This run uses the IHP SG13G2 PDK with a modified .lib file. The gates' delay, capacitance and power values were changed, so the results differ from those of the original IHP SG13G2. The other PDK files (.lef, .gds, wire RC) are unchanged.

<file path="src/rtl/counter_seq_ctrl.sv">
// Front-panel controller for the loadable counter: debounces KEY presses into load/step strobes
// and adds an auto-step RUN mode with stop detection. Define STEP_COUNT_EN to add the step_total output.
module counter_seq_ctrl #(
    parameter int WIDTH      = 4,
    parameter int DEB_CYCLES = 500000,
    parameter int RUN_DIV    = 25000000
) (
    input  logic             CLOCK_50,
    input  logic             RESET,
    input  logic             key_load_n,
    input  logic             key_step_n,
    input  logic             key_run_n,
    input  logic [WIDTH-1:0] load_val,
    input  logic [WIDTH-1:0] stop_val,
    input  logic             stop_en,
    input  logic [WIDTH-1:0] cnt_q,
    output logic             cnt_load,
    output logic [WIDTH-1:0] cnt_d,
    output logic             cnt_step,
    output logic             running,
    output logic             done
`ifdef STEP_COUNT_EN
    ,
    output logic [7:0]       step_total
`endif
);

    localparam int DEB_W = (DEB_CYCLES > 1) ? $clog2(DEB_CYCLES) : 1;
    localparam int DIV_W = (RUN_DIV > 1) ? $clog2(RUN_DIV) : 1;

    typedef enum logic [2:0] {IDLE, LOAD, STEP, RUN, RUN_STEP} state_t;

    state_t             state_reg, state_next;
    logic [DIV_W-1:0]   div_reg, div_next;
    logic [WIDTH-1:0]   cnt_d_reg, cnt_d_next;
    logic               done_reg, done_next;
    logic [2:0]         key_raw_n;
    logic [2:0]         press_evt;
    logic               load_evt, step_evt, run_evt, tick;

    // Key index: 0 = load, 1 = step, 2 = run
    assign key_raw_n = {key_run_n, key_step_n, key_load_n};

    generate
        for (genvar gi = 0; gi < 3; gi++) begin : g_key
            logic             sync1_reg, sync2_reg, level_reg, level_prev_reg;
            logic [DEB_W-1:0] deb_cnt_reg;

            always_ff @(posedge CLOCK_50 or posedge RESET) begin
                if (RESET) begin
                    sync1_reg      <= 1'b1;
                    sync2_reg      <= 1'b1;
                    level_reg      <= 1'b1;
                    level_prev_reg <= 1'b1;
                    deb_cnt_reg    <= '0;
                end else begin
                    sync1_reg      <= key_raw_n[gi];
                    sync2_reg      <= sync1_reg;
                    level_prev_reg <= level_reg;
                    // Level flips only after DEB_CYCLES consecutive disagreeing samples
                    if (sync2_reg != level_reg) begin
                        if (deb_cnt_reg == DEB_W'(DEB_CYCLES - 1)) begin
                            level_reg   <= sync2_reg;
                            deb_cnt_reg <= '0;
                        end else begin
                            deb_cnt_reg <= deb_cnt_reg + DEB_W'(1);
                        end
                    end else begin
                        deb_cnt_reg <= '0;
                    end
                end
            end

            assign press_evt[gi] = level_prev_reg & ~level_reg;
        end
    endgenerate

    assign load_evt = press_evt[0];
    assign step_evt = press_evt[1];
    assign run_evt  = press_evt[2];
    assign tick     = (div_reg == DIV_W'(RUN_DIV - 1));

    always_comb begin
        state_next = state_reg;
        cnt_d_next = cnt_d_reg;
        done_next  = 1'b0;
        div_next   = '0;
        case (state_reg)
            IDLE: begin
                if (load_evt) begin
                    state_next = LOAD;
                    cnt_d_next = load_val;
                end else if (run_evt) begin
                    state_next = RUN;
                end else if (step_evt) begin
                    state_next = STEP;
                end
            end
            LOAD:     state_next = IDLE;
            STEP:     state_next = IDLE;
            RUN: begin
                div_next = tick ? '0 : div_reg + DIV_W'(1);
                // Key events outrank a coincident tick
                if (load_evt) begin
                    state_next = LOAD;
                    cnt_d_next = load_val;
                end else if (run_evt) begin
                    state_next = IDLE;
                end else if (tick) begin
                    if (stop_en && (cnt_q == stop_val)) begin
                        state_next = IDLE;
                        done_next  = 1'b1;
                    end else begin
                        state_next = RUN_STEP;
                    end
                end
            end
            RUN_STEP: begin
                div_next   = div_reg + DIV_W'(1);
                state_next = RUN;
            end
            default:  state_next = IDLE;
        endcase
    end

    always_ff @(posedge CLOCK_50 or posedge RESET) begin
        if (RESET) begin
            state_reg <= IDLE;
            div_reg   <= '0;
            cnt_d_reg <= '0;
            done_reg  <= 1'b0;
        end else begin
            state_reg <= state_next;
            div_reg   <= div_next;
            cnt_d_reg <= cnt_d_next;
            done_reg  <= done_next;
        end
    end

    assign cnt_load = (state_reg == LOAD);
    assign cnt_step = (state_reg == STEP) || (state_reg == RUN_STEP);
    assign running  = (state_reg == RUN) || (state_reg == RUN_STEP);
    assign cnt_d    = cnt_d_reg;
    assign done     = done_reg;

`ifdef STEP_COUNT_EN
    logic [7:0] step_total_reg;

    always_ff @(posedge CLOCK_50 or posedge RESET) begin
        if (RESET) begin
            step_total_reg <= '0;
        end else if (cnt_load) begin
            step_total_reg <= '0;
        end else if (cnt_step && (step_total_reg != 8'hFF)) begin
            step_total_reg <= step_total_reg + 8'd1;
        end
    end

    assign step_total = step_total_reg;
`endif

endmodule
</file>
<file path="config.mk">
export PLATFORM = ihp-sg13g2
export DESIGN_NAME = counter_seq_ctrl
export DESIGN_NICKNAME = d
export VERILOG_FILES = /design/src/rtl/counter_seq_ctrl.sv
export SDC_FILE = /design/constraint.sdc
export NUM_CORES = 1
export LEC_CHECK = 0
export ABC_AREA = 1
export BUFFER_PORTS_ARGS = -buffer_cell sg13g2_buf_2
export CORE_ASPECT_RATIO = 1.2
export CORE_MARGIN = 25
export CORE_UTILIZATION = 51
export CTS_CLUSTER_SIZE = 7
export DETAILED_ROUTE_END_ITERATION = 8
export GPL_TIMING_DRIVEN = 0
export LIB_FILES = /design/modified/sg13g2_stdcell_typ_1p20V_25C.lib
export PLACE_DENSITY = 0.74
export SLEW_MARGIN = 5
export SYNTH_ARGS = -nofsm -noshare
export SYNTH_HDL_FRONTEND = slang
export SYNTH_SLANG_ARGS = --single-unit
</file>
<file path="constraint.sdc">
create_clock -name CLOCK_50 -period 3.42 [get_ports CLOCK_50]
set_input_delay 0.342 -clock CLOCK_50 [delete_from_list [all_inputs] [get_ports CLOCK_50]]
set_output_delay 0.342 -clock CLOCK_50 [all_outputs]
set_load 0.01 [all_outputs]
</file>
<file path="ihp-sg13g2_excerpts/config.mk">
# From ihp-sg13g2/config.mk (excerpt)
# The design's config.mk overrides what is set with ?=.
export DONT_USE_CELLS += \
sg13g2_lgcp_1 \
sg13g2_sighold \
sg13g2_slgcp_1 \
sg13g2_dfrbp_2
export CORE_MARGIN ?= 17.5
export PLACE_DENSITY ?= 0.65
export MIN_ROUTING_LAYER    ?= Metal2
export MAX_ROUTING_LAYER    ?= Metal5
</file>
<file path="ihp-sg13g2_excerpts/tech.lef">
# From ihp-sg13g2/lef/sg13g2_tech.lef (excerpt)
LAYER Metal2
  TYPE ROUTING ;
  DIRECTION VERTICAL ;
  PITCH 0.48 ;
  WIDTH 0.20 ;
END Metal2
LAYER Metal3
  TYPE ROUTING ;
  DIRECTION HORIZONTAL ;
  PITCH 0.42 ;
  WIDTH 0.20 ;
END Metal3
LAYER Metal4
  TYPE ROUTING ;
  DIRECTION VERTICAL ;
  PITCH 0.48 ;
  WIDTH 0.20 ;
END Metal4
LAYER Metal5
  TYPE ROUTING ;
  DIRECTION HORIZONTAL ;
  PITCH 0.42 ;
  WIDTH 0.20 ;
END Metal5
# From ihp-sg13g2/lef/sg13g2_stdcell.lef (excerpt)
SITE CoreSite
  CLASS CORE ;
  SIZE 0.48 BY 3.78 ;
END CoreSite
</file>
<file path="ihp-sg13g2_excerpts/setRC.tcl">
# From ihp-sg13g2/setRC.tcl (excerpt)
# kohm/um and pF/um, for estimates until the routed wires are extracted.
set_layer_rc -layer Metal2 -resistance 2.53519E-03 -capacitance 1.69121E-04
set_layer_rc -layer Metal3 -resistance 1.54329E-03 -capacitance 1.82832E-04
set_layer_rc -layer Metal4 -resistance 6.31424E-04 -capacitance 1.66454E-04
set_layer_rc -layer Metal5 -resistance 6.84051E-04 -capacitance 8.57431E-05
set_wire_rc -signal -resistance 2.07259E-03 -capacitance 1.73072E-04
set_wire_rc -clock -resistance 2.48603E-03 -capacitance 1.44812E-04
</file>
<file path="ihp-sg13g2_excerpts/modified/cells.lib">
/* modified .lib (not the original values) */
/* An excerpt, not the whole library; the values are the modified ones that the flow read. It holds,
   for a selection of cell families, the type with the most total area after synthesis (run 1). It
   also covers part of the worst setup path after layout (run 1). Delay tables are given for some
   arcs of that path, cut to the rows and columns near its slews and loads. The other tables are
   samples, cut to their first index points. Everything else is left out. */
/* /design/modified/sg13g2_stdcell_typ_1p20V_25C.lib (modified) */
library (sg13g2_stdcell_typ_1p20V_25C) {
  delay_model : table_lookup;
  capacitive_load_unit (1,pf);
  leakage_power_unit : "1pW";
  time_unit : "1ns";
  voltage_unit : "1V";
  nom_voltage : 1.2;
  power_lut_template (POWER_7x7ds1) {
    variable_1 : input_transition_time;
    variable_2 : total_output_net_capacitance;
  }
  lu_table_template (TIMING_DELAY_7x7ds1) {
    variable_1 : input_net_transition;
    variable_2 : total_output_net_capacitance;
  }
  power_lut_template (passive_POWER_7x1ds1) {
    variable_1 : input_transition_time;
  }
  cell (sg13g2_a21oi_1) {
    area : 9.072;
    cell_leakage_power : 113.332;
    pin (Y) {
      direction : "output";
      function : "!((A1*A2)+B1)";
      timing () {
        related_pin : "A1";
        timing_sense : negative_unate;
        timing_type : combinational;
        cell_rise (TIMING_DELAY_7x7ds1) {
          index_1 ("0.0186, 0.0966, 0.174");
          index_2 ("0.001, 0.0234, 0.039");
          values ( \
            "0.0431574, 0.164407, 0.247237", \
            "0.066836, 0.194269, 0.277489", \
            "0.0797977, 0.219376, 0.303655" \
          );
        }
      }
    }
    pin (A1) {
      direction : "input";
      capacitance : 0.00379754;
      rise_capacitance : 0.00376226;
      fall_capacitance : 0.00383282;
    }
    pin (A2) {
      direction : "input";
      capacitance : 0.00384236;
      rise_capacitance : 0.00390073;
      fall_capacitance : 0.00378398;
    }
    pin (B1) {
      direction : "input";
      capacitance : 0.00362665;
      rise_capacitance : 0.00371549;
      fall_capacitance : 0.00353782;
    }
  }
  cell (sg13g2_and3_1) {
    area : 12.7008;
    cell_leakage_power : 115.863;
    pin (X) {
      direction : "output";
      function : "(A*B*C)";
      timing () {
        related_pin : "A";
        timing_sense : positive_unate;
        timing_type : combinational;
        cell_rise (TIMING_DELAY_7x7ds1) {
          index_1 ("0.0186, 0.0966, 0.174");
          index_2 ("0.001, 0.0234, 0.039");
          values ( \
            "0.0890014, 0.163853, 0.207376", \
            "0.120483, 0.19584, 0.239648", \
            "0.143401, 0.220277, 0.264107" \
          );
        }
      }
    }
    pin (A) {
      direction : "input";
      capacitance : 0.00258643;
      rise_capacitance : 0.00257917;
      fall_capacitance : 0.00259369;
    }
    pin (B) {
      direction : "input";
      capacitance : 0.0025647;
      rise_capacitance : 0.00260766;
      fall_capacitance : 0.00252174;
    }
    pin (C) {
      direction : "input";
      capacitance : 0.00257293;
      rise_capacitance : 0.00262814;
      fall_capacitance : 0.00251772;
    }
  }
  cell (sg13g2_buf_1) {
    area : 7.2576;
    cell_leakage_power : 97.079;
    pin (X) {
      direction : "output";
      function : "A";
      timing () {
        related_pin : "A";
        timing_sense : positive_unate;
        timing_type : combinational;
        cell_rise (TIMING_DELAY_7x7ds1) {
          index_1 ("0.0186, 0.0966, 0.174");
          index_2 ("0.001, 0.0234, 0.039");
          values ( \
            "0.0735573, 0.170666, 0.235159", \
            "0.122802, 0.220857, 0.285455", \
            "0.153606, 0.252753, 0.317228" \
          );
        }
      }
    }
    pin (A) {
      direction : "input";
      capacitance : 0.00244446;
      rise_capacitance : 0.00247615;
      fall_capacitance : 0.00241277;
    }
  }
  cell (sg13g2_dfrbpq_1) {
    area : 48.9888;
    cell_leakage_power : 668.776;
    pin (Q) {
      direction : "output";
      function : "IQ";
      timing () {
        related_pin : "CLK";
        timing_sense : non_unate;
        timing_type : rising_edge;
        cell_rise (TIMING_DELAY_7x7ds1) {
          index_1 ("0.0186, 0.0966");
          index_2 ("0.001, 0.0234, 0.039");
          values ( \
            "0.203206, 0.288023, 0.344334", \
            "0.252048, 0.337613, 0.394074" \
          );
        }
      }
    }
    pin (CLK) {
      direction : "input";
      capacitance : 0.00307434;
      rise_capacitance : 0.00329598;
      fall_capacitance : 0.00281577;
      internal_power () {
        rise_power (passive_POWER_7x1ds1) {
          index_1 ("0.0186, 0.0966");
          values ( \
            "0.0121515, 0.0117266" \
          );
        }
      }
    }
    pin (D) {
      direction : "input";
      capacitance : 0.00157578;
      rise_capacitance : 0.00156458;
      fall_capacitance : 0.00158699;
    }
    pin (RESET_B) {
      direction : "input";
      capacitance : 0.00564619;
      rise_capacitance : 0.00565721;
      fall_capacitance : 0.005637;
    }
    ff (IQ,IQN) {
      clear : "RESET_B'";
      clocked_on : "CLK";
      next_state : "D";
    }
  }
  cell (sg13g2_inv_1) {
    area : 5.4432;
    cell_leakage_power : 50.4026;
    pin (Y) {
      direction : "output";
      function : "!(A)";
      timing () {
        related_pin : "A";
        timing_sense : negative_unate;
        timing_type : combinational;
        cell_rise (TIMING_DELAY_7x7ds1) {
          index_1 ("0.0186, 0.0966");
          index_2 ("0.001, 0.0234");
          values ( \
            "0.0277623, 0.114611", \
            "0.0537751, 0.171962" \
          );
        }
      }
      internal_power () {
        related_pin : "A";
        rise_power (POWER_7x7ds1) {
          index_1 ("0.0186, 0.0966");
          index_2 ("0.001, 0.0234");
          values ( \
            "0.00197388, 0.00253829", \
            "0.0019733, 0.00222411" \
          );
        }
      }
    }
    pin (A) {
      direction : "input";
      capacitance : 0.00306817;
      rise_capacitance : 0.00312354;
      fall_capacitance : 0.00301281;
    }
  }
  cell (sg13g2_mux2_1) {
    area : 18.144;
    cell_leakage_power : 157.657;
    pin (X) {
      direction : "output";
      function : "(!S*A0)+(S*A1)";
      timing () {
        related_pin : "A0";
        timing_sense : positive_unate;
        timing_type : combinational;
        cell_rise (TIMING_DELAY_7x7ds1) {
          index_1 ("0.0186, 0.0966");
          index_2 ("0.001, 0.0234");
          values ( \
            "0.0614324, 0.116346", \
            "0.0890472, 0.144219" \
          );
        }
      }
    }
    pin (A0) {
      direction : "input";
      capacitance : 0.00311422;
      rise_capacitance : 0.00316177;
      fall_capacitance : 0.00306665;
    }
    pin (A1) {
      direction : "input";
      capacitance : 0.00323076;
      rise_capacitance : 0.00327813;
      fall_capacitance : 0.0031834;
    }
    pin (S) {
      direction : "input";
      capacitance : 0.00565635;
      rise_capacitance : 0.00570818;
      fall_capacitance : 0.00560451;
    }
  }
  cell (sg13g2_nand2_1) {
    area : 7.2576;
    cell_leakage_power : 75.5584;
    pin (Y) {
      direction : "output";
      function : "!(A*B)";
      internal_power () {
        related_pin : "B";
        rise_power (POWER_7x7ds1) {
          index_1 ("0.0186, 0.0966");
          index_2 ("0.001, 0.0234, 0.039");
          values ( \
            "0.00345267, 0.00371381, 0.00367013", \
            "0.00318265, 0.00347287, 0.00348206" \
          );
        }
      }
    }
    pin (A) {
      direction : "input";
      capacitance : 0.00265506;
      rise_capacitance : 0.00269343;
      fall_capacitance : 0.00261668;
    }
    pin (B) {
      direction : "input";
      capacitance : 0.00273987;
      rise_capacitance : 0.00284835;
      fall_capacitance : 0.00263138;
    }
  }
  cell (sg13g2_nand2_2) {
    area : 10.8864;
    pin (Y) {
      direction : "output";
      function : "!(A*B)";
      timing () {
        related_pin : "A";
        timing_sense : negative_unate;
        timing_type : combinational;
        cell_fall (TIMING_DELAY_7x7ds1) {
          index_1 ("0.0186, 0.0966, 0.174, 0.3294");
          index_2 ("0.001, 0.0468, 0.078");
          values ( \
            "0.029147, 0.134911, 0.204734", \
            "0.0510974, 0.178379, 0.249051", \
            "0.0634824, 0.216135, 0.291142", \
            "0.0801523, 0.275538, 0.363221" \
          );
        }
      }
    }
    pin (A) {
      direction : "input";
      capacitance : 0.00514429;
      rise_capacitance : 0.00522948;
      fall_capacitance : 0.00505911;
    }
    pin (B) {
      direction : "input";
      capacitance : 0.00525608;
      rise_capacitance : 0.00547613;
      fall_capacitance : 0.00503603;
    }
  }
  cell (sg13g2_nand3_1) {
    area : 9.072;
    pin (Y) {
      direction : "output";
      function : "!(A*B*C)";
      timing () {
        related_pin : "B";
        timing_sense : negative_unate;
        timing_type : combinational;
        cell_fall (TIMING_DELAY_7x7ds1) {
          index_1 ("0.0186, 0.0966, 0.174");
          index_2 ("0.001, 0.0234");
          values ( \
            "0.0559805, 0.198075", \
            "0.0832659, 0.234218", \
            "0.101259, 0.267342" \
          );
        }
      }
    }
    pin (A) {
      direction : "input";
      capacitance : 0.00264939;
      rise_capacitance : 0.00268248;
      fall_capacitance : 0.0026163;
    }
    pin (B) {
      direction : "input";
      capacitance : 0.00276873;
      rise_capacitance : 0.00286572;
      fall_capacitance : 0.00267174;
    }
    pin (C) {
      direction : "input";
      capacitance : 0.00274084;
      rise_capacitance : 0.00285223;
      fall_capacitance : 0.00262944;
    }
  }
  cell (sg13g2_nor2_1) {
    area : 7.2576;
    cell_leakage_power : 73.8019;
    pin (Y) {
      direction : "output";
      function : "!(A+B)";
    }
    pin (A) {
      direction : "input";
      capacitance : 0.00319271;
      rise_capacitance : 0.00316279;
      fall_capacitance : 0.00322264;
    }
    pin (B) {
      direction : "input";
      capacitance : 0.00306501;
      rise_capacitance : 0.00314241;
      fall_capacitance : 0.00298761;
    }
  }
  cell (sg13g2_nor2_2) {
    area : 10.8864;
    pin (Y) {
      direction : "output";
      function : "!(A+B)";
      timing () {
        related_pin : "B";
        timing_sense : negative_unate;
        timing_type : combinational;
        cell_rise (TIMING_DELAY_7x7ds1) {
          index_1 ("0.0186, 0.0966, 0.174, 0.3294");
          index_2 ("0.001, 0.0234, 0.039");
          values ( \
            "0.0419322, 0.134078, 0.195716", \
            "0.0696396, 0.179877, 0.242899", \
            "0.0838971, 0.218178, 0.286774", \
            "0.10367, 0.276746, 0.360027" \
          );
        }
      }
    }
    pin (A) {
      direction : "input";
      capacitance : 0.00609349;
      rise_capacitance : 0.00604548;
      fall_capacitance : 0.00614149;
    }
    pin (B) {
      direction : "input";
      capacitance : 0.00588454;
      rise_capacitance : 0.00603868;
      fall_capacitance : 0.00573039;
    }
  }
  cell (sg13g2_nor2b_2) {
    area : 12.7008;
    pin (Y) {
      direction : "output";
      function : "!(A+!B_N)";
      timing () {
        related_pin : "A";
        timing_sense : negative_unate;
        timing_type : combinational;
        cell_rise (TIMING_DELAY_7x7ds1) {
          index_1 ("0.0186, 0.0966");
          index_2 ("0.001, 0.0468, 0.078");
          values ( \
            "0.0414746, 0.225339, 0.347074", \
            "0.0692622, 0.273028, 0.394952" \
          );
        }
      }
    }
    pin (A) {
      direction : "input";
      capacitance : 0.00595523;
      rise_capacitance : 0.00611938;
      fall_capacitance : 0.0057911;
    }
    pin (B_N) {
      direction : "input";
      capacitance : 0.00281449;
      rise_capacitance : 0.00286127;
      fall_capacitance : 0.00276772;
    }
  }
  cell (sg13g2_o21ai_1) {
    area : 9.072;
    cell_leakage_power : 87.3816;
    pin (Y) {
      direction : "output";
      function : "!((A1+A2)*B1)";
      timing () {
        related_pin : "A1";
        timing_sense : negative_unate;
        timing_type : combinational;
        cell_rise (TIMING_DELAY_7x7ds1) {
          index_1 ("0.0186, 0.0966, 0.174");
          index_2 ("0.001, 0.0234, 0.039");
          values ( \
            "0.078873, 0.26388, 0.390561", \
            "0.112511, 0.302118, 0.429133", \
            "0.134383, 0.334843, 0.462323" \
          );
        }
      }
    }
    pin (A1) {
      direction : "input";
      capacitance : 0.00360756;
      rise_capacitance : 0.00370667;
      fall_capacitance : 0.00350844;
    }
    pin (A2) {
      direction : "input";
      capacitance : 0.00357444;
      rise_capacitance : 0.00377447;
      fall_capacitance : 0.00337442;
    }
    pin (B1) {
      direction : "input";
      capacitance : 0.0034343;
      rise_capacitance : 0.00353059;
      fall_capacitance : 0.00333801;
    }
  }
  cell (sg13g2_xor2_1) {
    area : 14.5152;
    cell_leakage_power : 138.613;
    pin (X) {
      direction : "output";
      function : "(A^B)";
      timing () {
        related_pin : "A";
        timing_sense : non_unate;
        timing_type : combinational;
        cell_rise (TIMING_DELAY_7x7ds1) {
          index_1 ("0.0186, 0.0966, 0.174");
          index_2 ("0.001, 0.0234, 0.039");
          values ( \
            "0.0657733, 0.213547, 0.314757", \
            "0.0978204, 0.250619, 0.352158", \
            "0.117432, 0.281826, 0.384215" \
          );
        }
      }
    }
    pin (A) {
      direction : "input";
      capacitance : 0.00689432;
      rise_capacitance : 0.00697638;
      fall_capacitance : 0.00681226;
    }
    pin (B) {
      direction : "input";
      capacitance : 0.00616273;
      rise_capacitance : 0.00626012;
      fall_capacitance : 0.00606534;
    }
  }
}
</file>
The following results are with the modified .lib, not the original.
## The excerpt's cells in the synthesized netlist (run 1)

Cells by type:

| cell type | count | area (um^2) |
|---|---|---|
| dfrbpq_1 | 102 | 4996.9 |
| inv_1 | 79 | 430.0 |
| nand2_1 | 58 | 420.9 |
| nor2_1 | 55 | 399.2 |
| o21ai_1 | 31 | 281.2 |
| a21oi_1 | 25 | 226.8 |
| nand3_1 | 21 | 190.5 |
| nor2_2 | 15 | 163.3 |
| nor2b_2 | 12 | 152.4 |
| mux2_1 | 7 | 127.0 |
| nand2_2 | 11 | 119.8 |
| xor2_1 | 5 | 72.6 |
| and3_1 | 3 | 38.1 |
| buf_1 | 3 | 21.8 |
| types not in the excerpt (11) | 90 | 887.2 |
| total | 517 | 8527.7 |

## Worst setup path after layout (run 1), arc by arc

With extracted wires. A load is pins plus wire; the timer also models wire resistance, so a delay can differ from the table's value at that load.

| launch | value |
|---|---|
| path kind | flip-flop to flip-flop |
| clock arrival at the launching flip-flop | 0.4797 ns |

Arcs:

| cell type | pins | transitions | wire delay to the input (ns) | input transition (ns) | fanout | output load (pF) | arc delay (ns) |
|---|---|---|---|---|---|---|---|
| dfrbpq_1 | CLK to Q | rise to rise | 0.0000 | 0.0497 | 4 | 0.0166 | 0.2821 |
| nand3_1 | B to Y | rise to fall | 0.0001 | 0.0983 | 4 | 0.0214 | 0.2215 |
| nor2_2 | B to Y | fall to rise | 0.0004 | 0.2073 | 2 | 0.0102 | 0.1466 |
| nand2_2 | A to Y | rise to fall | 0.0001 | 0.1182 | 2 | 0.0115 | 0.0854 |
| nor2b_2 | A to Y | fall to rise | 0.0001 | 0.0633 | 3 | 0.0156 | 0.1195 |
| nand2_2 | A to Y | rise to fall | 0.0001 | 0.1147 | 3 | 0.0193 | 0.1070 |
| nor2_2 | B to Y | fall to rise | 0.0002 | 0.0851 | 3 | 0.0150 | 0.1326 |
| nand2_2 | A to Y | rise to fall | 0.0002 | 0.1156 | 2 | 0.0136 | 0.0908 |
| nor2b_2 | A to Y | fall to rise | 0.0002 | 0.0687 | 3 | 0.0154 | 0.1212 |
| nand2_2 | A to Y | rise to fall | 0.0001 | 0.1149 | 3 | 0.0148 | 0.0940 |
| nor2_2 | B to Y | fall to rise | 0.0001 | 0.0719 | 4 | 0.0158 | 0.1301 |
| nand3_1 | A to Y | rise to fall | 0.0001 | 0.1176 | 2 | 0.0110 | 0.1493 |
| nor2_2 | B to Y | fall to rise | 0.0001 | 0.1285 | 6 | 0.0268 | 0.2096 |
| nand3_1 | A to Y | rise to fall | 0.0002 | 0.1831 | 2 | 0.0097 | 0.1602 |
| nand2b_2 | B to Y | fall to rise | 0.0001 | 0.1292 | 1 | 0.0063 | 0.0568 |
| nand2_2 | A to Y | rise to fall | 0.0001 | 0.0447 | 1 | 0.0063 | 0.0495 |
| nor2_2 | B to Y | fall to rise | 0.0001 | 0.0367 | 1 | 0.0024 | 0.0545 |

| at the end point | value |
|---|---|
| arrival time | 2.6925 ns |
| required time | 3.7368 ns |
| setup slack | 1.0442 ns |

The following results are with the modified .lib, not the original.
==> impl_table.tex, run 1 <==
\begin{tabular}{lr}
\hline
Metric & Value \\
\hline
\multicolumn{2}{l}{\textbf{Synthesis}} \\
\quad Register bit total from synthesis & 102 \\
\quad Syn Std Cell Area & 8530 um\^{}2 \\
\quad Synthesized netlist net count & 535 \\
\quad Post-synthesis sequential area ratio & 58.6\% \\
\quad Post-synth top area share & 58.6\% \\
\quad Instance count of the mapped netlist & 517 \\
\quad Synth area leader & sg13g2\_dfrbpq\_1 \\
\quad Dominant cells by area after synthesis & sg13g2\_dfrbpq\_1, sg13g2\_inv\_1, sg13g2\_nand2\_1, sg13g2\_nor2\_1, sg13g2\_o21ai\_1 \\
\quad Unique cell type count in the Yosys netlist & 25 \\
\quad Synth warn & 1 \\
\quad Avg Inst Size Synth & 16.5 um\^{}2 \\
\multicolumn{2}{l}{\textbf{Place}} \\
\quad Detail Placement HPWL & 9.30 mm \\
\quad Global placer's final weighted congestion & 0.476 \\
\quad Count of port buffers added during placement & 25 \\
\quad Worst slack, placed & 1070 ps \\
\multicolumn{2}{l}{\textbf{Worst setup path}} \\
\quad Maximum net fanout on the critical path & 6 \\
\quad Family with the most delay on the worst path & simple AND/OR/NAND/NOR gates \\
\quad Data arrival, critical path & 2690 ps \\
\quad Category of the critical setup timing path & flop to flop \\
\quad Worst path buffer plus inverter count & 0 \\
\quad Maximum cell stage delay along the critical path & 280 ps \\
\quad Cell with the largest stage delay on the worst path & sg13g2\_dfrbpq\_1 \\
\quad CP Launch Type & flop \\
\quad Critical Path, Cell by Cell & nand3\_1 -> nor2\_2 -> nand2\_2 -> nor2b\_2 -> nand2\_2 -> nor2\_2 -> nand2\_2 -> nor2b\_2 -> nand2\_2 -> nor2\_2 -> nand3\_1 -> nor2\_2 -> nand3\_1 -> nand2b\_2 -> nand2\_2 -> nor2\_2 \\
\quad Type of destination of the critical path & flop \\
\quad Critical path required time & 3740 ps \\
\multicolumn{2}{l}{\textbf{Global routing}} \\
\quad Metal4 Usage GRT & 0.0422\% \\
\quad Aggregate global-route resource usage & 5.57\% \\
\quad First-pass GRT wire length & 21.0 mm \\
\quad Busiest metal layer after global routing & Metal2 \\
\quad Sum of overflow across all layers after global routing & 0 \\
\quad Number of global-route vias before repair & 3569 \\
\quad Antenna violations before repair & 0 \\
\quad Largest net degree at the start of global routing & 17 \\
\quad Metal3 usage & 7.93\% \\
\quad GR Layer Usage Metal2 & 15.2\% \\
\multicolumn{2}{l}{\textbf{Power}} \\
\quad Fraction of power consumed by combinational cells & 1.7\% \\
\quad Sw Pwr & 0.411 mW \\
\quad Power Internal & 2.58 mW \\
\quad Share of total power consumed by net switching & 13.7\% \\
\quad VDD IR max & 0.00694 V \\
\quad Power density over cell area & 307 nW/um\^{}2 \\
\quad Total power of the final layout & 3.00 mW \\
\quad LEAKAGE & 392 nW \\
\quad Portion of total power attributed to sequential cells & 59.3\% \\
\quad Clock network fraction of design power & 39.0\% \\
\multicolumn{2}{l}{\textbf{Drt}} \\
\quad First DRT Iteration DRCs & 162 \\
\quad Detailed-router iteration count before antenna repair & 4 \\
\quad Number of vias per cell & 6.05 \\
\quad Routed wire length & 12.6 mm \\
\quad Detailed-route via count & 3578 \\
\quad Detailed-route DRC error count & 0 \\
\quad Remaining antenna violation count & 0 \\
\quad Routed WL per cell & 21.3 um \\
\multicolumn{2}{l}{\textbf{Cells and area}} \\
\quad Fin util & 59.2\% \\
\quad Layout area overhead & 14.3\% \\
\quad Number of nets in the finished design & 601 \\
\quad Flip-flop count of the largest register, all copies and words added & 57 \\
\quad Fraction of layout instances using a drive strength above 1 & 14.2\% \\
\quad Number of antenna diodes & 0 \\
\multicolumn{2}{l}{\textbf{Timing}} \\
\quad Ratio of final minimum period to clock period & 69.5\% \\
\quad Post-layout worst setup margin & 1040 ps \\
\quad Number of max-fanout violations in the final report & 1 \\
\quad Summed negative setup slack over all endpoints & 0 ps \\
\quad Achievable Freq & 0.421 GHz \\
\quad Worst-case hold slack & 65.2 ps \\
\quad Final Max Slew Viols & 0 \\
\quad Total count of hold-check failures in the final report & 0 \\
\quad Slew at the pin closest to its max-slew limit & 418 ps \\
\quad Worst Clk Skew & 13.7 ps \\
\quad Count of final setup violators & 0 \\
\quad Unrepaired setup endpoints after global routing & false \\
\quad Shortest clock period the worst path allows after layout & 2380 ps \\
\quad Worst relative slew slack & 83.3\% \\
\multicolumn{2}{l}{\textbf{Clocking}} \\
\quad Post-CTS Hold Buffers & 3 \\
\quad Root buffer selected by CTS & sg13g2\_buf\_8 \\
\quad CTS sink cnt & 102 \\
\quad Post-CTS setup repair buffer count & 0 \\
\quad Clock input transition at the sequential cells of the worst setup and hold paths & 50 ps \\
\quad CTS HTree Levels & 4 \\
\quad Clock tree from TritonCTS & done \\
\quad Total CTS buffers & 17 \\
\quad Clock Path Buffers & 2 \\
\quad Clock insertion delay at the later pin of the skew report & 490 ps \\
\quad Total of cells resized after clock tree synthesis & 0 \\
\multicolumn{2}{l}{\textbf{Die}} \\
\quad Die Footprint & 32200 um\^{}2 \\
\quad Core Footprint & 16400 um\^{}2 \\
\quad Chip Height & 192 um \\
\quad Tap cell instance count & 0 \\
\quad Ports placed on the boundary & 26 \\
\quad Total number of placement rows & 37 \\
\quad Starting Density & 51.8\% \\
\quad Width of the chip & 168 um \\
\multicolumn{2}{l}{\textbf{Hold path}} \\
\quad Classification of the worst-slack hold path & input pin to flop \\
\multicolumn{2}{l}{\textbf{Run status}} \\
\quad Result of the run & complete, but fails checks \\
\quad Failing checks & max-fanout violations \\
\multicolumn{2}{l}{\textbf{Flow run}} \\
\quad Max capacitance violation total & 0 \\
\hline
\end{tabular}
[cells in the final DEF, fill, tap and decap left out, types with 20 or more instances in the layout]
cell type        count
sg13g2_nand2_1      58
sg13g2_inv_1        89
sg13g2_nand3_1      21
sg13g2_a21oi_1      25
sg13g2_buf_2        25
sg13g2_o21ai_1      31
sg13g2_nor2b_1      20
sg13g2_dfrbpq_1    102
sg13g2_nor3_1       30
sg13g2_nor2_1       55
sg13g2_buf_1        22
[cell families after synthesis]
logic type | after synthesis | synth area share (%)
mux | 7 | 1.49
compound gates | 57 | 6.13
flops | 102 | 58.6
buf+inv | 83 | 5.38
simple gates | 263 | 27.6
xor+xnor | 5 | 0.851
[synthesized netlist by cell type]
cell type,number
sg13g2_nand2_1,58
sg13g2_buf_1,3
sg13g2_o21ai_1,31
sg13g2_mux2_1,7
sg13g2_inv_2,1
sg13g2_nand3b_1,1
sg13g2_nor2b_1,20
sg13g2_a221oi_1,1
sg13g2_a21oi_1,25
sg13g2_nor4_1,7
sg13g2_nand2b_1,6
sg13g2_inv_1,79
sg13g2_and3_1,3
sg13g2_nand4_1,17
sg13g2_dfrbpq_1,102
sg13g2_nand2_2,11
sg13g2_nand2b_2,1
sg13g2_nand3_1,21
sg13g2_and2_1,4
sg13g2_nor2_1,55
sg13g2_nor3_2,2
sg13g2_xor2_1,5
sg13g2_nor3_1,30
sg13g2_nor2b_2,12
sg13g2_nor2_2,15
[power by group through the flow]
stage / clock network (mW) / registers (mW) / logic (mW)
5_1_grt: 1.23 / 1.78 / 0.0575
3_3_place_gp: 0 / 1.82 / 0.0431
2_1_floorplan: 0 / 1.82 / 0.0290
6_report: 1.17 / 1.78 / 0.0517
4_1_cts: 1.18 / 1.78 / 0.0524
3_5_place_dp: 0 / 1.80 / 0.0495
[worst register-to-register path, stage delays in order (launching register included)]
cell,delay [ps]
sg13g2_dfrbpq_1,280
sg13g2_nand3_1,220
sg13g2_nor2_2,150
sg13g2_nand2_2,90
sg13g2_nor2b_2,120
sg13g2_nand2_2,110
sg13g2_nor2_2,130
sg13g2_nand2_2,90
sg13g2_nor2b_2,120
sg13g2_nand2_2,90
sg13g2_nor2_2,130
sg13g2_nand3_1,150
sg13g2_nor2_2,210
sg13g2_nand3_1,160
sg13g2_nand2b_2,60
sg13g2_nand2_2,50
sg13g2_nor2_2,50
[layout make-up]
type                    count  area (um^2)
plain buffers               3         21.8
clock buffers              17          749
clock inverters            10         54.4
fillers                   850         6700
inverters                  80          437
multi-input cells         332         3070
flip-flops and latches    102         5000
repair buffers             47          414
[metrics by stage]
step | instance area [um^2] | std cells
2_1_floorplan | 8530 | 517
3_3_place_gp | 8750 | 542
3_5_place_dp | 8890 | 561
4_1_cts | 9750 | 591
5_1_grt | 9750 | 591
6_report | 9750 | 591
[routing by layer]
metal / vias to the layer above / routed length, um
Metal5: - / 6
Metal4: 4 / 310
Metal3: 74 / 5000
Metal2: 1601 / 7280
Metal1: 1899 / -
[final timing paths]
| kind | to | slack, ps | cells after the start | from |
|---|---|---|---|---|
| min reg2reg | g_key[1].sync2_reg | 260 | 0 | g_key[1].sync1_reg |
| min | cnt_d[0] | 70 | 2 | load_val[0] |
| max reg2reg | g_key[0].deb_cnt_reg[18] | 1040 | 16 | g_key[0].deb_cnt_reg[0] |
| max in group asynchronous | div_reg[7] | 1630 | 6 | RESET |
| min in group asynchronous | state_reg[0] | 400 | 3 | RESET |
| max | g_key[0].deb_cnt_reg[18] | 1040 | 16 | g_key[0].deb_cnt_reg[0] |
(Power assumes the default switching activity.)
==> run 2, diff against run 1 <==
PLACE_DENSITY = 0.71   (was 0.74)
clock period = 2.39 ns   (was 3.42 ns; I/O delays follow)
The following results are with the modified .lib, not the original.
==> run 2 against run 1 <==
Effect of this change:
- the run still ends with max-fanout violations unresolved
- count of clock-buffer cells in the layout did not move
- final cell count grew 11%
- flip-flop and latch count stayed put
- core utilization rose by 3.3 points
- via count increased by 6.9%
- maximum frequency grew 1.0%
- global-route usage decreased by 0.058 points
- largest power group unchanged
- first-iteration DRC count increased by 9.3%
- power is 43% higher
- wire length up 6.3%
- die area unchanged
==> impl_table.tex, run 2 (synthesis gave the netlist of run 1 again) <==
\begin{tabular}{lr}
\hline
Metric & Value \\
\hline
\multicolumn{2}{l}{\textbf{Clocking}} \\
\quad Clock Path Buffers & 2 (unchanged) \\
\quad CTS HTree Levels & 4 (unchanged) \\
\quad Total CTS buffers & 17 (unchanged) \\
\quad Clock tree from TritonCTS & done \\
\quad CTS sink cnt & 102 (unchanged) \\
\quad Clock input transition at the sequential cells of the worst setup and hold paths & 50 ps (about the same) \\
\quad Root buffer selected by CTS & sg13g2\_buf\_8 \\
\quad Clock insertion delay at the later pin of the skew report & 490 ps (about the same) \\
\multicolumn{2}{l}{\textbf{Timing}} \\
\quad Worst relative slew slack & 83.4\% (about the same) \\
\quad Unrepaired setup endpoints after global routing & true \\
\quad Count of final setup violators & 0 (unchanged) \\
\quad Worst-case hold slack & 38.4 ps (-26.8 ps) \\
\quad Number of max-fanout violations in the final report & 1 (unchanged) \\
\quad Summed negative setup slack over all endpoints & 0 ps (unchanged) \\
\quad Total count of hold-check failures in the final report & 0 (unchanged) \\
\quad Final Max Slew Viols & 0 (unchanged) \\
\quad Slew at the pin closest to its max-slew limit & 417 ps (-1.24 ps) \\
\quad Achievable Freq & 0.425 GHz (+1.0\%) \\
\quad Worst Clk Skew & 17.1 ps (+3.40 ps) \\
\quad Shortest clock period the worst path allows after layout & 2350 ps (-24.2 ps) \\
\quad Ratio of final minimum period to clock period & 98.4\% (+29 points) \\
\multicolumn{2}{l}{\textbf{Power}} \\
\quad Share of total power consumed by net switching & 13.6\% (-0.16 points) \\
\quad LEAKAGE & 374 nW (-4.7\%) \\
\quad Fraction of power consumed by combinational cells & 1.9\% (+0.2 points) \\
\quad Power density over cell area & 416 nW/um\^{}2 (+35\%) \\
\quad Total power of the final layout & 4.29 mW (+43\%) \\
\quad Clock network fraction of design power & 38.8\% (-0.2 points) \\
\quad VDD IR max & 0.0105 V (+52\%) \\
\quad Portion of total power attributed to sequential cells & 59.3\% (about the same) \\
\quad Sw Pwr & 0.581 mW (+41\%) \\
\quad Power Internal & 3.70 mW (+43\%) \\
\multicolumn{2}{l}{\textbf{Global routing}} \\
\quad Number of global-route vias before repair & 3612 (+1.2\%) \\
\quad Antenna violations before repair & 0 (unchanged) \\
\quad Sum of overflow across all layers after global routing & 0 (unchanged) \\
\quad Largest net degree at the start of global routing & 17 (unchanged) \\
\quad Aggregate global-route resource usage & 5.51\% (-0.058 points) \\
\quad First-pass GRT wire length & 20.9 mm (-0.58\%) \\
\multicolumn{2}{l}{\textbf{Die}} \\
\quad Width of the chip & 168 um (unchanged) \\
\quad Core Footprint & 16400 um\^{}2 (unchanged) \\
\quad Chip Height & 192 um (unchanged) \\
\quad Die Footprint & 32200 um\^{}2 (unchanged) \\
\quad Ports placed on the boundary & 26 (unchanged) \\
\quad Starting Density & 51.8\% (unchanged) \\
\quad Tap cell instance count & 0 (unchanged) \\
\quad Total number of placement rows & 37 (unchanged) \\
\multicolumn{2}{l}{\textbf{Place}} \\
\quad Placed Instance Area & 8910 um\^{}2 (+0.18\%) \\
\quad Detail Placement HPWL & 9.33 mm (+0.30\%) \\
\quad Cell count after placement & 563 (+0.36\%) \\
\quad Count of port buffers added during placement & 25 (unchanged) \\
\quad Global placer's final weighted congestion & 0.512 (+7.4\%) \\
\multicolumn{2}{l}{\textbf{Worst setup path}} \\
\quad Critical path required time & 2720 ps (-1020 ps) \\
\quad Category of the critical setup timing path & flop to flop \\
\quad Data arrival, critical path & 2680 ps (about the same) \\
\quad Type of destination of the critical path & flop \\
\quad CP Launch Type & flop \\
\quad Maximum net fanout on the critical path & 5 (-1) \\
\multicolumn{2}{l}{\textbf{Cells and area}} \\
\quad Fraction of layout instances using a drive strength above 1 & 14.8\% (+0.55 points) \\
\quad Flip-flop count of the largest register, all copies and words added & 57 (unchanged) \\
\quad Number of nets in the finished design & 667 (+11\%) \\
\quad Final cell count without fillers & 657 (+11\%) \\
\quad Final std cell area, no fill & 10300 um\^{}2 (+5.6\%) \\
\quad Commonest non-fill, non-tap cells in the layout & sg13g2\_dfrbpq\_1, sg13g2\_inv\_1, sg13g2\_buf\_1 \\
\quad Number of antenna diodes & 0 (unchanged) \\
\quad Fill cell total of the finished layout & 794 (-6.6\%) \\
\quad Layout area overhead & 20.7\% \\
\quad Most common cell after layout, fill and taps aside & sg13g2\_dfrbpq\_1 \\
\multicolumn{2}{l}{\textbf{Drt}} \\
\quad Detailed-router iteration count before antenna repair & 4 (unchanged) \\
\quad Routed WL per cell & 20.4 um (-4.4\%) \\
\quad Number of vias per cell & 5.82 (-3.9\%) \\
\quad Remaining antenna violation count & 0 (unchanged) \\
\quad Detailed-route DRC error count & 0 (unchanged) \\
\quad Routed wire length & 13.4 mm (+6.3\%) \\
\quad Detailed-route via count & 3824 (+6.9\%) \\
\quad First DRT Iteration DRCs & 177 (+9.3\%) \\
\multicolumn{2}{l}{\textbf{Hold path}} \\
\quad Classification of the worst-slack hold path & input pin to flop \\
\multicolumn{2}{l}{\textbf{Run status}} \\
\quad Result of the run & complete, but fails checks \\
\quad Failing checks & max-fanout violations \\
\multicolumn{2}{l}{\textbf{Flow run}} \\
\quad Max capacitance violation total & 0 (unchanged) \\
\hline
\end{tabular}
==> run 2: per-stage QoR <==
step,utilization [%],setup slack (ps)
2_1_floorplan,-,377
3_3_place_gp,53.2,-120
3_5_place_dp,54.2,51.2
4_1_cts,59.7,13.3
5_1_grt,62.6,-193
6_report,62.6,38.5
==> run 2: area by class of cell <==
| type | count | area [um^2] | area share [%] |
|---|---|---|---|
| clock inverters | 10 | 54.4 | 0.529 |
| plain buffers | 3 | 21.8 | 0.211 |
| inverters | 80 | 441 | 4.28 |
| repair buffers | 113 | 929 | 9.02 |
| clock buffers | 17 | 749 | 7.28 |
| multi-input cells | 332 | 3090 | 30.0 |
| flip-flops and latches | 102 | 5010 | 48.6 |
==> run 2: per-layer routing <==
metal	track usage [%]	vias up	routed length, um
Metal1	-	2041	-
Metal2	14.6	1699	7740
Metal3	8.22	84	5330
Metal4	0.0281	0	319
Metal5	0	-	0
==> run 2: path summary, 6_finish.rpt <==
path	startpoint	endpoint	slack (ps)	cells past startpoint
hold / removal	stop_en	done	40	3
min in group asynchronous	RESET	g_key[2].level_reg	540	4
hold reg to reg	g_key[0].sync1_reg	g_key[0].sync2_reg	260	0
setup reg to reg	div_reg[0]	div_reg[6]	40	16
setup / recovery	div_reg[0]	div_reg[6]	40	16
max in group asynchronous	RESET	div_reg[22]	950	6
==> run 2: power groups by stage <==
stage,Clock (mW),Combinational (mW),Sequential (mW)
finish,1.66,0.0808,2.54
global route,1.75,0.0898,2.54
CTS,1.69,0.0803,2.54
detailed placement,0,0.0725,2.58
global placement,0,0.0622,2.59
floorplan,0,0.0416,2.59
==> run 2: repair_timing <==
action                                 CTS  global route
setup endpoints to repair                0            20
resized for setup                        0            12
setup buffers                            0            60
endpoints found under the hold margin    7             0
hold buffers                             7             0
==> run 2: critical path, stage by stage (launching register included) <==
cell and delay (ps):
sg13g2_dfrbpq_2 280, sg13g2_nand3_1 160, sg13g2_nor2_2 120, sg13g2_nand4_1 230, sg13g2_buf_1 190, sg13g2_buf_1 130, sg13g2_buf_1 120, sg13g2_buf_1 110
sg13g2_buf_1 110, sg13g2_buf_1 110, sg13g2_buf_1 110, sg13g2_buf_1 110, sg13g2_buf_1 100, sg13g2_buf_1 100, sg13g2_buf_1 110, sg13g2_nand2_1 50
sg13g2_a21oi_1 40
==> run 3, diff against run 2 <==
PLACE_DENSITY = 0.67   (was 0.71)
The following results are with the modified .lib, not the original.
==> run 3 against run 2 <==
Effect of this change:
- the run still ends with max-fanout violations unresolved
- clock power about the same
- maximum frequency is 4.9% higher
- flip-flop and latch count did not move
==> impl_table.tex, run 3 (synthesis gave the netlist of run 1 again) <==
\begin{tabular}{lr}
\hline
Metric & Value \\
\hline
\multicolumn{2}{l}{\textbf{Run status}} \\
\quad Result of the run & complete, but fails checks \\
\quad Failing checks & max-fanout violations \\
\multicolumn{2}{l}{\textbf{Cells and area}} \\
\quad Final cell count without fillers & 628 (-4.4\%) \\
\quad Number of antenna diodes & 0 (unchanged) \\
\quad Area occupied by multi-input gates & 3080 um\^{}2 (-0.29\%) \\
\quad Commonest non-fill, non-tap cells in the layout & sg13g2\_dfrbpq\_1, sg13g2\_inv\_1, sg13g2\_nor2\_1, sg13g2\_nand2\_1, sg13g2\_buf\_1 \\
\quad Most common cell after layout, fill and taps aside & sg13g2\_dfrbpq\_1 \\
\quad Seq. cell area & 5000 um\^{}2 (-0.11\%) \\
\quad Fraction of layout instances using a drive strength above 1 & 14.5\% (-0.27 points) \\
\quad Fill cell total of the finished layout & 845 (+6.4\%) \\
\quad Flip-flop count of the largest register, all copies and words added & 57 (unchanged) \\
\quad Number of nets in the finished design & 638 (-4.3\%) \\
\quad Layout area overhead & 18.1\% \\
\multicolumn{2}{l}{\textbf{Drt}} \\
\quad Detailed-router iteration count before antenna repair & 4 (unchanged) \\
\quad Metal4 Routed Length & 203 um (-36\%) \\
\quad Routed WL per cell & 21.3 um (+4.5\%) \\
\quad Number of vias per cell & 5.81 (-0.25\%) \\
\quad Metal3 WL & 5.40 mm (+1.4\%) \\
\quad Wire length the detailed router placed on Metal2 & 7.76 mm (+0.30\%) \\
\quad First DRT Iteration DRCs & 168 (-5.1\%) \\
\quad Detailed-route via count & 3646 (-4.7\%) \\
\quad Routed wire length & 13.4 mm (-0.13\%) \\
\quad Remaining antenna violation count & 0 (unchanged) \\
\quad Detailed-route DRC error count & 0 (unchanged) \\
\multicolumn{2}{l}{\textbf{Clocking}} \\
\quad CTS sink cnt & 102 (unchanged) \\
\quad CTS HTree Levels & 4 (unchanged) \\
\quad Clock tree from TritonCTS & done \\
\quad Root buffer selected by CTS & sg13g2\_buf\_8 \\
\quad Clock Path Buffers & 2 (unchanged) \\
\quad Clock insertion delay at the later pin of the skew report & 480 ps (about the same) \\
\quad Total CTS buffers & 17 (unchanged) \\
\quad Clock input transition at the sequential cells of the worst setup and hold paths & 50 ps (about the same) \\
\multicolumn{2}{l}{\textbf{Global routing}} \\
\quad Aggregate global-route resource usage & 5.71\% (+0.20 points) \\
\quad Antenna violations before repair & 0 (unchanged) \\
\quad Sum of overflow across all layers after global routing & 0 (unchanged) \\
\quad Number of global-route vias before repair & 3632 (+0.55\%) \\
\quad First-pass GRT wire length & 21.7 mm (+3.9\%) \\
\quad Largest net degree at the start of global routing & 17 (unchanged) \\
\multicolumn{2}{l}{\textbf{Die}} \\
\quad Die Footprint & 32200 um\^{}2 (unchanged) \\
\quad Tap cell instance count & 0 (unchanged) \\
\quad Core Footprint & 16400 um\^{}2 (unchanged) \\
\quad Total number of placement rows & 37 (unchanged) \\
\quad Chip Height & 192 um (unchanged) \\
\quad Ports placed on the boundary & 26 (unchanged) \\
\quad Starting Density & 51.8\% (unchanged) \\
\quad Width of the chip & 168 um (unchanged) \\
\multicolumn{2}{l}{\textbf{Worst setup path}} \\
\quad Type of destination of the critical path & flop \\
\quad CP Launch Type & flop \\
\quad Critical path required time & 2700 ps (-20 ps) \\
\quad Category of the critical setup timing path & flop to flop \\
\quad FF-to-FF path depth & 14 (-2) \\
\quad Flop2flop setup slack & 150 ps (+110 ps) \\
\quad Data arrival, critical path & 2550 ps (-130 ps) \\
\quad Worst reg2reg path endpoint & g\_key[1].deb\_cnt\_reg[18] \\
\quad Reg-to-reg startpoint & g\_key[1].deb\_cnt\_reg[1] \\
\quad Maximum net fanout on the critical path & 5 (unchanged) \\
\quad Setup crit start & g\_key[1].deb\_cnt\_reg[1] \\
\multicolumn{2}{l}{\textbf{Timing}} \\
\quad Slew at the pin closest to its max-slew limit & 441 ps (+24.1 ps) \\
\quad Count of final setup violators & 0 (unchanged) \\
\quad Worst relative slew slack & 82.4\% (-0.96 points) \\
\quad Summed negative setup slack over all endpoints & 0 ps (unchanged) \\
\quad Final Max Slew Viols & 0 (unchanged) \\
\quad Shortest clock period the worst path allows after layout & 2240 ps (-111 ps) \\
\quad Number of max-fanout violations in the final report & 1 (unchanged) \\
\quad Achievable Freq & 0.446 GHz (+4.9\%) \\
\quad Unrepaired setup endpoints after global routing & true \\
\quad Total count of hold-check failures in the final report & 0 (unchanged) \\
\quad Worst Clk Skew & 15.3 ps (-1.86 ps) \\
\quad Ratio of final minimum period to clock period & 93.7\% (-4.6 points) \\
\multicolumn{2}{l}{\textbf{Power}} \\
\quad VDD IR max & 0.00585 V (-44\%) \\
\quad Power density over cell area & 427 nW/um\^{}2 (+2.4\%) \\
\quad LEAKAGE & 377 nW (+0.79\%) \\
\multicolumn{2}{l}{\textbf{Hold path}} \\
\quad Worst Hold Launch & stop\_en \\
\quad Classification of the worst-slack hold path & input pin to flop \\
\quad Hold Crit Endpoint & done \\
\quad Min-Delay Path Depth & 3 (unchanged) \\
\multicolumn{2}{l}{\textbf{Place}} \\
\quad Global placer's final weighted congestion & 0.503 (-1.6\%) \\
\quad Count of port buffers added during placement & 25 (unchanged) \\
\quad Cell count after placement & 561 (-0.36\%) \\
\quad Detail Placement HPWL & 9.67 mm (+3.7\%) \\
\multicolumn{2}{l}{\textbf{Flow run}} \\
\quad Max capacitance violation total & 0 (unchanged) \\
\hline
\end{tabular}
-- run 3: metal layers --
layer / share of wire (%) / vias to the layer above / track usage [%]
Metal1: - / 1976 / -
Metal2: 58 / 1619 / 15.2
Metal3: 40 / 49 / 8.46
Metal4: 1.5 / 2 / 0
Metal5: 0 / - / 0
-- run 3: final cells by class --
cell class	count	area share (%)
multi-input combinational	332	30.6
clock buffer	17	7.44
timing repair buffer	84	7.14
clock inverter	10	0.541
inverter	80	4.36
sequential	102	49.7
buffer	3	0.216
-- run 3: worst max-delay path by stage --
stage	end	slack, ps	cells after the start
after floorplan	g_key[0].deb_cnt_reg[18]	380	16
after global placement	g_key[1].deb_cnt_reg[15]	-90	2
after detailed placement	g_key[0].deb_cnt_reg[18]	50	16
after CTS	g_key[0].deb_cnt_reg[18]	30	16
after global routing	g_key[1].deb_cnt_reg[16]	-100	16
final	g_key[1].deb_cnt_reg[18]	150	14
-- run 3: metrics by stage --
stage | util [%] | power [mW] | worst slack [ps] | hold WS [ps] | area, um^2
2_1_floorplan | - | 2.63 | 377 | 241 | 8530
3_3_place_gp | 53.2 | 2.65 | -93.1 | 243 | 8760
5_1_grt | 61.2 | 4.39 | -101 | 41.1 | 10100
4_1_cts | 59.7 | 4.32 | 25.8 | 50.1 | 9810
6_report | 61.2 | 4.29 | 149 | 58.8 | 10100
3_5_place_dp | 54.1 | 2.66 | 54.9 | 244 | 8890
-- run 3: critical path, cell delays in order, from the launching register on --
cell             delay, ps
sg13g2_dfrbpq_1        270
sg13g2_nand3_1         180
sg13g2_nor2_2          170
sg13g2_nand2_2          90
sg13g2_nor2_2          130
sg13g2_nand2_2          90
sg13g2_nor2_2          120
sg13g2_nand2_1         100
sg13g2_nor2_2          140
sg13g2_nand2_2         100
sg13g2_nor3_2          170
sg13g2_nand2_2         100
sg13g2_nor2b_2         140
sg13g2_nand4_1         180
sg13g2_a21oi_1          90
-- run 3: where the power goes --
| part | switching (mW) | internal [mW] | total [mW] |
|---|---|---|---|
| clock | 0.536 | 1.13 | 1.67 |
| sequential | 0.00631 | 2.54 | 2.54 |
| combinational | 0.0490 | 0.0314 | 0.0805 |
| total | 0.592 | 3.70 | 4.29 |
-- run 3: repair_timing --
item | 4_1_cts | 5_1_grt
gates resized for setup | 0 | 6
setup buffers | 0 | 33
hold buffers | 7 | 0
hold endpoints to repair | 7 | 0
endpoints found under the setup margin | 0 | 18
